<file path="config.mk">
export PLATFORM = asap7
export DESIGN_NAME = route_interlock
export DESIGN_NICKNAME = d
export VERILOG_FILES = /design/src/rtl/train_ctl_pkg.sv /design/src/rtl/route_slot.sv /design/src/rtl/route_interlock.sv
export SDC_FILE = /design/constraint.sdc
export NUM_CORES = 1
export LEC_CHECK = 0
export BUFFER_PORTS_ARGS = -buffer_cell BUFx4_ASAP7_75t_R
export CAP_MARGIN = 5
export CELL_PAD_IN_SITES_DETAIL_PLACEMENT = 0
export CELL_PAD_IN_SITES_GLOBAL_PLACEMENT = 1
export CORE_MARGIN = 0.75
export CORE_UTILIZATION = 30
export CORNER = BC
export CTS_CLUSTER_SIZE = 30
export DETAILED_ROUTE_END_ITERATION = 7
export GPL_ROUTABILITY_DRIVEN = 0
export PLACE_DENSITY_LB_ADDON = 0.15
export SLEW_MARGIN = 20
export SYNTH_ARGS = -nofsm -noshare
export SYNTH_HDL_FRONTEND = slang
export SYNTH_SLANG_ARGS = --single-unit
</file>
<file path="constraint.sdc">
# times in ps, capacitances in fF
create_clock -name CLOCK_50 -period 330 [get_ports CLOCK_50]
set_clock_uncertainty 15 [all_clocks]
set_input_delay 33 -clock CLOCK_50 [delete_from_list [all_inputs] [get_ports CLOCK_50]]
set_output_delay 33 -clock CLOCK_50 [all_outputs]
set_load 2 [all_outputs]
</file>
<file path="src/rtl/train_ctl_pkg.sv">
// Shared types and the route conflict rule for the station interlocking.
package train_ctl_pkg;

    typedef enum logic [1:0] {L_IN = 2'd0, L_OUT = 2'd1, R_IN = 2'd2, R_OUT = 2'd3} slot_e;

    typedef enum logic [2:0] {IDLE, SETTING, LOCKED, OCCUPIED, RELEASING} state_e;

    // Bit 1 of a slot is its side (0 = left), bit 0 its direction (1 = outbound).
    function automatic logic conflicts(input slot_e slot_a, input int stn_a,
                                       input slot_e slot_b, input int stn_b,
                                       input int n_stn);
        logic [1:0] a;
        logic [1:0] b;
        int         out_stn;
        logic       hit;
        a   = slot_a;
        b   = slot_b;
        hit = 1'b0;
        if (a[1] == b[1]) begin
            if (stn_a == stn_b) begin
                hit = 1'b1;
            end else if (a[0] != b[0]) begin
                out_stn = a[0] ? stn_a : stn_b;
                // An outbound route from the near half crosses the inbound throat.
                hit = a[1] ? (out_stn >= n_stn / 2) : (out_stn < n_stn / 2);
            end
        end
        return hit;
    endfunction

endpackage

</file>
<file path="src/rtl/route_slot.sv">
// One route slot: state machine, point/release/approach counter and latched station index.
// The approach timeout in LOCKED is built only when ROUTE_TIMEOUT_EN is defined.
module route_slot
    import train_ctl_pkg::*;
#(
    parameter int STN_W       = 2,
    parameter int POINT_CYC   = 8,
    parameter int RELEASE_CYC = 16,
    parameter int APPROACH_TO = 1024
) (
    input  logic             clk,
    input  logic             rst,
    input  logic             set,
    input  logic             cancel,
    input  logic             occ,
    input  logic [STN_W-1:0] new_stn,
    output state_e           state,
    output logic [STN_W-1:0] stn,
    output logic             sig_clear
);

    localparam int MAX_A = (POINT_CYC > RELEASE_CYC) ? POINT_CYC : RELEASE_CYC;
    localparam int MAX_C = (MAX_A > APPROACH_TO) ? MAX_A : APPROACH_TO;
    localparam int CNT_W = $clog2(MAX_C + 1);

    state_e             state_q, state_d;
    logic [CNT_W-1:0]   cnt_q, cnt_d;
    logic [STN_W-1:0]   stn_q;

    always_ff @(posedge clk or posedge rst) begin
        if (rst) begin
            state_q <= IDLE;
            cnt_q   <= '0;
            stn_q   <= '0;
        end else begin
            state_q <= state_d;
            cnt_q   <= cnt_d;
            if (set && state_q == IDLE) stn_q <= new_stn;
        end
    end

    // Cancel is only issued by the arbiter for SETTING/LOCKED and outranks occupancy.
    always_comb begin
        state_d = state_q;
        cnt_d   = cnt_q;
        unique case (state_q)
            IDLE: begin
                if (set) begin
                    state_d = SETTING;
                    cnt_d   = '0;
                end
            end
            SETTING: begin
                if (cancel) begin
                    state_d = RELEASING;
                    cnt_d   = '0;
                end else if (!occ) begin
                    if (cnt_q == CNT_W'(POINT_CYC - 1)) begin
                        state_d = LOCKED;
                        cnt_d   = '0;
                    end else begin
                        cnt_d = cnt_q + 1'b1;
                    end
                end
            end
            LOCKED: begin
                if (cancel) begin
                    state_d = RELEASING;
                    cnt_d   = '0;
                end else if (occ) begin
                    state_d = OCCUPIED;
`ifdef ROUTE_TIMEOUT_EN
                end else if (cnt_q == CNT_W'(APPROACH_TO - 1)) begin
                    state_d = RELEASING;
                    cnt_d   = '0;
                end else begin
                    cnt_d = cnt_q + 1'b1;
`endif
                end
            end
            OCCUPIED: begin
                if (!occ) begin
                    state_d = RELEASING;
                    cnt_d   = '0;
                end
            end
            RELEASING: begin
                if (cnt_q == CNT_W'(RELEASE_CYC - 1)) begin
                    state_d = IDLE;
                    cnt_d   = '0;
                end else begin
                    cnt_d = cnt_q + 1'b1;
                end
            end
            default: begin
                state_d = IDLE;
                cnt_d   = '0;
            end
        endcase
    end

    assign state     = state_q;
    assign stn       = stn_q;
    assign sig_clear = (state_q == LOCKED);

endmodule

</file>
<file path="src/rtl/route_interlock.sv">
// Station interlocking top: request arbiter, conflict check, response register and four route slots.
// Optional approach timeout in the slots is enabled with ROUTE_TIMEOUT_EN.
module route_interlock
    import train_ctl_pkg::*;
#(
    parameter int  N_STN       = 4,
    parameter int  POINT_CYC   = 8,
    parameter int  RELEASE_CYC = 16,
    parameter int  APPROACH_TO = 1024,
    localparam int STN_W       = (N_STN > 1) ? $clog2(N_STN) : 1
) (
    input  logic               CLOCK_50,
    input  logic               RESET,
    input  logic               req_valid,
    output logic               req_ready,
    input  logic               req_cancel,
    input  logic [1:0]         req_slot,
    input  logic [STN_W-1:0]   req_stn,
    output logic               rsp_valid,
    output logic               rsp_ok,
    input  logic [3:0]         occ,
    output logic [3:0]         sig_clear,
    output logic [3:0]         slot_busy,
    output logic [4*STN_W-1:0] slot_stn
);

    state_e                  st [4];
    logic [3:0][STN_W-1:0]   stn_q;
    logic [3:0]              set_v;
    logic [3:0]              cancel_v;
    logic                    accept;
    logic                    grant_ok;
    state_e                  sel_state;

    assign req_ready = !rsp_valid;
    assign accept    = req_valid && req_ready;

    // Arbitration sees pre-edge slot states, so same-edge slot transitions do not affect it.
    always_comb begin
        sel_state = st[req_slot];
        grant_ok  = 1'b0;
        if (req_cancel) begin
            grant_ok = (sel_state == SETTING) || (sel_state == LOCKED);
        end else begin
            grant_ok = (sel_state == IDLE) && (int'(req_stn) < N_STN);
            for (int i = 0; i < 4; i++) begin
                if (st[i] != IDLE &&
                    conflicts(slot_e'(req_slot), int'(req_stn), slot_e'(i[1:0]), int'(stn_q[i]), N_STN))
                    grant_ok = 1'b0;
            end
        end
    end

    always_ff @(posedge CLOCK_50 or posedge RESET) begin
        if (RESET) begin
            rsp_valid <= 1'b0;
            rsp_ok    <= 1'b0;
        end else begin
            rsp_valid <= accept;
            rsp_ok    <= accept && grant_ok;
        end
    end

    for (genvar g = 0; g < 4; g++) begin : g_slot
        assign set_v[g]    = accept && grant_ok && !req_cancel && (req_slot == 2'(g));
        assign cancel_v[g] = accept && grant_ok &&  req_cancel && (req_slot == 2'(g));
        assign slot_busy[g] = (st[g] != IDLE);

        route_slot #(
            .STN_W      (STN_W),
            .POINT_CYC  (POINT_CYC),
            .RELEASE_CYC(RELEASE_CYC),
            .APPROACH_TO(APPROACH_TO)
        ) u_slot (
            .clk      (CLOCK_50),
            .rst      (RESET),
            .set      (set_v[g]),
            .cancel   (cancel_v[g]),
            .occ      (occ[g]),
            .new_stn  (req_stn),
            .state    (st[g]),
            .stn      (stn_q[g]),
            .sig_clear(sig_clear[g])
        );
    end

    assign slot_stn = stn_q;

endmodule

</file>
<file path="asap7_excerpts/config.mk">
# Excerpt of asap7/config.mk
# The design's config.mk overrides what is set with ?=.
export DONT_USE_CELLS          = *x1p*_ASAP7* *xp*_ASAP7*
export DONT_USE_CELLS          += SDF* ICG*
export PLACE_DENSITY ?= 0.60
export MIN_ROUTING_LAYER       ?= M2
export MIN_CLK_ROUTING_LAYER   ?= M4
export MAX_ROUTING_LAYER       ?= M7
</file>
<file path="asap7_excerpts/tech.lef">
# Excerpt of asap7/lef/asap7_tech_1x_201209.lef
LAYER M2
  TYPE ROUTING ;
  DIRECTION HORIZONTAL ;
  WIDTH 0.018 ;
  PITCH 0.045 0.036 ;
END M2
LAYER M3
  TYPE ROUTING ;
  DIRECTION VERTICAL ;
  PITCH 0.036 ;
  WIDTH 0.018 ;
END M3
LAYER M4
  TYPE ROUTING ;
  DIRECTION HORIZONTAL ;
  PITCH 0.048 ;
  WIDTH 0.024 ;
END M4
LAYER M5
  TYPE ROUTING ;
  DIRECTION VERTICAL ;
  PITCH 0.048 ;
  WIDTH 0.024 ;
END M5
LAYER M6
  TYPE ROUTING ;
  DIRECTION HORIZONTAL ;
  PITCH 0.064 ;
  WIDTH 0.032 ;
END M6
LAYER M7
  TYPE ROUTING ;
  DIRECTION VERTICAL ;
  PITCH 0.064 ;
  WIDTH 0.032 ;
  TYPE ROUTING ;
  DIRECTION VERTICAL ;
END M7
# Excerpt of asap7/lef/asap7sc7p5t_28_R_1x_220121a.lef
SITE asap7sc7p5t
  CLASS CORE ;
  SIZE 0.054 BY 0.270 ;
END asap7sc7p5t
</file>
<file path="asap7_excerpts/setRC.tcl">
# Excerpt of asap7/setRC.tcl
# kohm/um and fF/um, for estimates until the routed wires are extracted.
set_layer_rc -layer M2 -resistance 4.62311E-02 -capacitance 1.84542E-01
set_layer_rc -layer M3 -resistance 3.63251E-02 -capacitance 1.53955E-01
set_layer_rc -layer M4 -resistance 2.03083E-02 -capacitance 1.89434E-01
set_layer_rc -layer M5 -resistance 1.93005E-02 -capacitance 1.71593E-01
set_layer_rc -layer M6 -resistance 1.18619E-02 -capacitance 1.76146E-01
set_layer_rc -layer M7 -resistance 1.25311E-02 -capacitance 1.47030E-01
set_wire_rc -signal -resistance 3.23151E-02 -capacitance 1.73323E-01
set_wire_rc -clock -resistance 5.13971E-02 -capacitance 1.44549E-01
</file>
<file path="asap7_excerpts/cells.lib">
/* Excerpt of the cell library that the flow read, with its values unchanged. Cells: for some kinds
   of gate, the type with the most instances after synthesis. It also covers part of the worst setup
   path after synthesis. Some of that path's arcs have their delay table, in full. All files have
   the units and conditions of the first. Other cells, attributes and tables are omitted. */
/* asap7/lib/NLDM/asap7sc7p5t_INVBUF_RVT_FF_nldm_220122.lib.gz */
library (asap7sc7p5t_INVBUF_RVT_FF_nldm_211120) {
  delay_model : table_lookup;
  capacitive_load_unit (1,ff);
  leakage_power_unit : "1pW";
  time_unit : "1ps";
  voltage_unit : "1V";
  nom_temperature : 0;
  nom_voltage : 0.77;
  operating_conditions (PVT_0P77V_0C) {
    process : 1;
    temperature : 0;
    voltage : 0.77;
  }
  lu_table_template (delay_template_7x7_x1) {
    variable_1 : input_net_transition;
    variable_2 : total_output_net_capacitance;
  }
  cell (BUFx6f_ASAP7_75t_R) {
    area : 0.1458;
    pin (Y) {
      direction : output;
      function : "A";
      max_capacitance : 184.32;
      timing () {
        related_pin : "A";
        timing_sense : positive_unate;
        timing_type : combinational;
        cell_fall (delay_template_7x7_x1) {
          index_1 ("5, 10, 20, 40, 80, 160, 320");
          index_2 ("2.88, 5.76, 11.52, 23.04, 46.08, 92.16, 184.32");
          values ( \
            "11.6621, 13.293, 16.0337, 20.8956, 30.1405, 48.369, 84.7359", \
            "13.3651, 14.9841, 17.745, 22.5971, 31.841, 50.0699, 86.4332", \
            "16.4406, 18.0847, 20.795, 25.6444, 34.9128, 53.1437, 89.5148", \
            "20.8547, 22.59, 25.426, 30.38, 39.6808, 57.9089, 94.2168", \
            "27.0463, 28.9333, 31.9833, 37.1106, 46.4456, 64.7215, 101.006", \
            "35.7222, 37.8226, 41.1084, 46.4533, 55.8543, 74.0139, 110.301", \
            "48.2373, 50.5824, 54.2681, 60.1279, 69.7688, 87.9994, 124.265" \
          );
        }
      }
    }
    pin (A) {
      direction : input;
      capacitance : 1.33316;
      rise_capacitance : 1.33316;
      fall_capacitance : 1.32962;
    }
  }
  cell (INVx1_ASAP7_75t_R) {
    area : 0.04374;
    leakage_power () {
      value : 32.6162;
    }
    pin (Y) {
      direction : output;
      function : "!A";
      max_capacitance : 46.08;
    }
    pin (A) {
      direction : input;
      capacitance : 0.683716;
      rise_capacitance : 0.683678;
      fall_capacitance : 0.683716;
    }
  }
}
/* asap7/lib/NLDM/asap7sc7p5t_OA_RVT_FF_nldm_211120.lib.gz */
library (asap7sc7p5t_OA_RVT_FF_nldm_211120) {
  cell (OAI22x1_ASAP7_75t_R) {
    area : 0.1458;
    leakage_power () {
      value : 120.078;
    }
    pin (Y) {
      direction : output;
      function : "(!A1 * !A2) + (!B1 * !B2)";
      max_capacitance : 46.08;
    }
    pin (A1) {
      direction : input;
      capacitance : 1.19764;
      rise_capacitance : 1.18129;
      fall_capacitance : 1.19764;
    }
    pin (A2) {
      direction : input;
      capacitance : 1.33519;
      rise_capacitance : 1.33519;
      fall_capacitance : 1.33423;
    }
    pin (B1) {
      direction : input;
      capacitance : 1.10439;
      rise_capacitance : 1.10301;
      fall_capacitance : 1.10439;
    }
    pin (B2) {
      direction : input;
      capacitance : 1.24926;
      rise_capacitance : 1.24926;
      fall_capacitance : 1.23281;
    }
  }
}
/* asap7/lib/NLDM/asap7sc7p5t_SIMPLE_RVT_FF_nldm_211120.lib.gz */
library (asap7sc7p5t_SIMPLE_RVT_FF_nldm_250407) {
  lu_table_template (delay_template_7x7) {
    variable_1 : input_net_transition;
    variable_2 : total_output_net_capacitance;
  }
  cell (AND2x2_ASAP7_75t_R) {
    area : 0.08748;
    pin (Y) {
      direction : output;
      function : "(A * B)";
      max_capacitance : 92.16;
      timing () {
        related_pin : "A";
        timing_sense : positive_unate;
        timing_type : combinational;
        cell_fall (delay_template_7x7) {
          index_1 ("5, 10, 20, 40, 80, 160, 320");
          index_2 ("1.44, 2.88, 5.76, 11.52, 23.04, 46.08, 92.16");
          values ( \
            "14.7889, 17.0451, 20.8803, 27.86, 41.3652, 68.1907, 121.715", \
            "16.4898, 18.7461, 22.5859, 29.5735, 43.0813, 69.8785, 123.438", \
            "19.8157, 22.0731, 25.917, 32.9184, 46.4411, 73.2667, 126.787", \
            "25.0816, 27.4386, 31.3662, 38.4146, 51.9648, 78.7589, 132.277", \
            "32.54, 35.0937, 39.1746, 46.3279, 59.9448, 86.7175, 140.217", \
            "43.3031, 46.1448, 50.5439, 57.8752, 71.442, 98.2539, 151.8", \
            "59.4116, 62.6412, 67.507, 75.2738, 89.032, 115.719, 169.205" \
          );
        }
      }
    }
    pin (A) {
      direction : input;
      capacitance : 0.565527;
      rise_capacitance : 0.565527;
      fall_capacitance : 0.554236;
    }
    pin (B) {
      direction : input;
      capacitance : 0.577011;
      rise_capacitance : 0.576139;
      fall_capacitance : 0.577011;
    }
  }
  cell (NAND2x1_ASAP7_75t_R) {
    area : 0.08748;
    cell_leakage_power : 73.0228;
    leakage_power () {
      value : 73.0228;
    }
    pin (Y) {
      direction : output;
      function : "(!A) + (!B)";
      max_capacitance : 46.08;
    }
    pin (A) {
      direction : input;
      capacitance : 1.07898;
      rise_capacitance : 1.07898;
      fall_capacitance : 1.04531;
    }
    pin (B) {
      direction : input;
      capacitance : 1.08055;
      rise_capacitance : 1.07894;
      fall_capacitance : 1.08055;
    }
  }
  cell (OR3x1_ASAP7_75t_R) {
    area : 0.08748;
    cell_leakage_power : 72.8067;
    leakage_power () {
      value : 72.8067;
    }
    pin (Y) {
      direction : output;
      function : "(A) + (B) + (C)";
      max_capacitance : 46.08;
    }
    pin (A) {
      direction : input;
      capacitance : 0.653695;
      rise_capacitance : 0.653695;
      fall_capacitance : 0.652467;
    }
    pin (B) {
      direction : input;
      capacitance : 0.613187;
      rise_capacitance : 0.60146;
      fall_capacitance : 0.613187;
    }
    pin (C) {
      direction : input;
      capacitance : 0.646268;
      rise_capacitance : 0.633163;
      fall_capacitance : 0.646268;
    }
  }
}
/* asap7/lib/NLDM/asap7sc7p5t_SEQ_RVT_FF_nldm_220123.lib */
library (asap7sc7p5t_SEQ_RVT_FF_nldm_220123) {
  cell (DFFASRHQNx1_ASAP7_75t_R) {
    area : 0.37908;
    leakage_power () {
      value : 190.671;
    }
    pin (QN) {
      direction : output;
      function : "IQN";
      max_capacitance : 46.08;
    }
    pin (CLK) {
      direction : input;
      capacitance : 0.503152;
      rise_capacitance : 0.503152;
      fall_capacitance : 0.502958;
    }
    pin (D) {
      direction : input;
      capacitance : 0.623429;
      rise_capacitance : 0.623429;
      fall_capacitance : 0.620511;
    }
    pin (RESETN) {
      direction : input;
      capacitance : 0.802909;
      rise_capacitance : 0.802909;
      fall_capacitance : 0.800303;
    }
    pin (SETN) {
      direction : input;
      capacitance : 1.16446;
      rise_capacitance : 1.16211;
      fall_capacitance : 1.16446;
    }
    ff (IQN,IQNN) {
      clear : "!SETN";
      clocked_on : "CLK";
      next_state : "!D";
      preset : "!RESETN";
    }
  }
}
</file>
# --- Use of the excerpt's cells after synthesis ---
synth_cell_usage:
  columns: ["cell", "count", "total_area_um2"]
  rows:
  - ["DFFASRHQNx1", 66, 25.019]
  - ["INVx1", 58, 2.537]
  - ["NAND2x1", 46, 4.024]
  - ["OAI22x1", 36, 5.249]
  - ["OR3x1", 32, 2.799]
  - ["AND2x2", 26, 2.274]
  - ["BUFx6f", 3, 0.437]
  - ["other types (32)", 264, 29.218]
  - ["all cells", 531, 71.559]

# --- Cell delays on the worst setup path before layout ---
# OpenSTA, ideal clock, no wires.
synth_path_start:
  path_kind: "flip-flop to flip-flop"
  launch_clk_at_ps: 0.0
synth_arcs:
  columns: ["cell", "pins", "edge_in_out", "input_slew_ps", "fanout", "load_fF", "cell_delay_ps"]
  rows:
  - ["DFFASRHQNx1", "CLK->QN", "rise->fall", 0.0, 5, 4.43, 50.4]
  - ["AND2x2", "A->Y", "fall->fall", 34.2, 2, 1.88, 24.3]
  - ["AO211x2", "B->Y", "fall->fall", 9.1, 3, 1.93, 18.7]
  - ["OA211x2", "C->Y", "fall->fall", 8.9, 1, 1.09, 27.6]
  - ["BUFx4f", "A->Y", "fall->fall", 10.4, 8, 6.69, 17.4]
  - ["OAI21x1", "A1->Y", "fall->rise", 11.7, 4, 3.73, 17.4]
  - ["AOI221x1", "A1->Y", "rise->fall", 27.6, 8, 8.81, 52.1]
  - ["BUFx6f", "A->Y", "fall->fall", 90.0, 10, 6.66, 30.5]
  - ["OA21x2", "B->Y", "fall->fall", 11.9, 1, 1.10, 14.2]
  - ["OAI22x1", "B1->Y", "fall->rise", 7.4, 1, 0.62, 9.4]
synth_capture:
  t_arrival_ps: 262.2
  t_required_ps: 299.3
  path_slack_ps: 37.1

==> results.json <==
{
  "slew_viol_final": 0,
  "wl_mm": 1.49,
  "peakVddDrop_mv": 5.27,
  "finalCriticalPeriod_ps": 295,
  "finalSetupViolCount": 0,
  "ctsHoldBuffers": 3,
  "synth_warnings": 1,
  "globalRouteOverflowTotal": 0,
  "core_um2": 233,
  "end_kind": "flip-flop",
  "synth_fa_ha_area_share_pct": 0,
  "post-dp-hpwl_mm": 1.08,
  "routed_via_density": 7.14,
  "grt_start_max_net_pins": 36,
  "drtIter0Drc": 137,
  "drv_cap": 0,
  "nFillCells": 1166,
  "cts_made_buffers": 9,
  "layout-drive-gt1-share_pct": 28.7,
  "critPathMaxFanout": 14,
  "synthXorXnorAreaFrac_pct": 1.57,
  "ys_ff_latch": 66,
  "p_leak_nw": 40.5,
  "syn2layout_area_growth_pct": 12.7,
  "portBuffers": 30,
  "yosysTopAreaCell": "DFFASRHQNx1",
  "powerDensity_nw_per_um2": 21200,
  "syn_avg_cell_area_um2": 0.135,
  "synthFlopType": "DFFASRHQNx1",
  "num_antenna_cells": 0,
  "initial_core_util_pct": 30.8,
  "yosysSeqAreaShare_pct": 35.0,
  "die-width_um": 16.9,
  "worstPathCellList": "AOI211x1 -> OR5x1 -> OR4x1 -> AOI22x1 -> AO31x2 -> OA21x2",
  "crit_required_ps": 349,
  "multi_input_area_um2": 41.0,
  "wl_per_cell_um": 2.03,
  "cpPeakStageDelay_ps": 65,
  "crit_family": "compound AO/OA/AOI/OAI gates",
  "cts_setup_buffers": 0,
  "synth_compound_area_share_pct": 30.0,
  "cts-htree-levels": 3,
  "place_ws_ps": 21.4,
  "synth-simple-area-share_pct": 25.8,
  "layout.area.seq_um2": 25.0,
  "setup_tns_ps": 0,
  "relSlewSlack_pct": 63.0,
  "syn_inst": 531,
  "ctsResizeCount": 0,
  "grt_pass1_wl_mm": 2.39,
  "die_area_um2": 287,
  "fin_crit_sh_pct": 89.3,
  "total_power_mw": 1.71,
  "fin_nets": 628,
  "hold_viol_final": 0,
  "worstSetupPathType": "reg -> reg",
  "status": "finished, final reports clean",
  "worst_pin_slew_ps": 118,
  "rsz0062_at_grt": "no",
  "cts_tree": "built",
  "yosys.cell_count.top_type": "DFFASRHQNx1",
  "clock_path_buffers": 2,
  "cts_root_buffer": "BUFx4",
  "rows": 56,
  "yosysTopAreaCellShare_pct": 35.0,
  "io_pins": 31,
  "min-delay-path-class": "in -> reg",
  "drc": 0,
  "dieHeight_um": 16.9,
  "netlist_area_um2": 71.6,
  "dr.pass1.iters": 4,
  "crit_arrival_ps": 314,
  "grt_pass1_vias": 4817,
  "synth_comb_area_leader": "compound AO/OA/AOI/OAI gates",
  "path_buf_inv": 0,
  "synth_common_cells": "66 x DFFASRHQNx1, 58 x INVx1, 46 x NAND2x1",
  "synth_cell_types": 39,
  "clock-sinks": 66,
  "clk_latency_ps": 48,
  "worst_slack_ps": 35.4,
  "cp_slowest_cell": "DFFASRHQNx1",
  "gr-usage-all-layers_pct": 6.47,
  "async_flop_share_pct": 100,
  "cp-start-kind": "flip-flop",
  "ant_nets": 0,
  "clkSlewWorstSetupHoldPaths_ps": 17,
  "yosys-top-cells-area": "DFFASRHQNx1 35%, OAI22x1 7.3%, NAND2x1 5.6%, OA211x2 5.4%, OA21x2 4.0%",
  "vias": 5231,
  "max_freq_ghz": 3.39
}
## metrics by stage
step / utilization (%) / cells / cell area, um2 / hold WS, ps
2_1_floorplan: - / 596 / 74.4 / 24.5
3_3_place_gp: 33.9 / 714 / 78.8 / 25.5
3_5_place_dp: 33.9 / 714 / 78.8 / 25.8
4_1_cts: 34.7 / 733 / 80.6 / 1.79
5_1_grt: 34.7 / 733 / 80.6 / 3.03
6_report: 34.7 / 733 / 80.6 / 3.11
## area by class of cell
type | instances | area share [%]
Tap cell | 112 | 4.05
Inverter | 59 | 3.34
Timing Repair Buffer | 41 | 5.08
Tie cell | 66 | 3.58
Multi-Input combinational cell | 373 | 50.9
Clock buffer | 12 | 1.66
Sequential cell | 66 | 31.0
Clock inverter | 4 | 0.380
## report_power, final
group          switching (mW)  internal (mW)  total (mW)  leakage, nW
combinational           0.581          0.517        1.10         32.2
sequential             0.0889          0.301       0.390         7.03
clock                   0.118          0.102       0.221         1.24
## cells in the final DEF (no fill, tap or decap), types with 27 or more instances in the layout
master	instances
OR3x1	32
OA21x2	28
OA211x2	33
OAI22x1	36
AND3x1	27
TIEHIx1	66
NAND2x1	46
BUFx4	39
DFFASRHQNx1	66
INVx1	57
## final timing paths
| check | end | cells past startpoint | slack [ps] | startpoint |
|---|---|---|---|---|
| max in group asynchronous | g_slot[1].u_slot.state[1] | 4 | 222 | RESET |
| setup reg to reg | g_slot[3].u_slot.state[1] | 6 | 35 | g_slot[2].u_slot.state[1] |
| hold / removal | rsp_valid | 3 | 3 | req_valid |
| setup / recovery | g_slot[3].u_slot.state[1] | 6 | 35 | g_slot[2].u_slot.state[1] |
| hold reg to reg | g_slot[2].u_slot.cnt_q[3] | 1 | 26 | g_slot[2].u_slot.cnt_q[3] |
| min in group asynchronous | g_slot[3].u_slot.cnt_q[2] | 3 | 8 | RESET |
## routing by layer
layer	routed length, um	vias to the layer above	track usage [%]
M5	34	0	1.79
M4	54	33	1.50
M2	676	3034	15.7
M7	0	-	0
M1	-	2015	-
M6	0	0	0
M3	726	149	12.7
## worst min-delay path, stage by stage
cell and delay (ps):
BUFx4 16, NAND2x1 8, INVx1 17
## state kept, by name, summed over array words and instances, names as in the netlist
signal and count:
rsp_valid 1, g_slot.u_slot.stn 8, g_slot.u_slot.state 12, rsp_ok 1
g_slot.u_slot.cnt_q 44
## logic make-up (layout without fill, tap and decap cells)
group,after synthesis,count (layout)
flops,66,66
buf+inv,91,116
other cells,1,66
simple gates,200,200
compound gates,166,166
xor+xnor,7,7
Note: power is estimated with default switching activity, not from simulation.
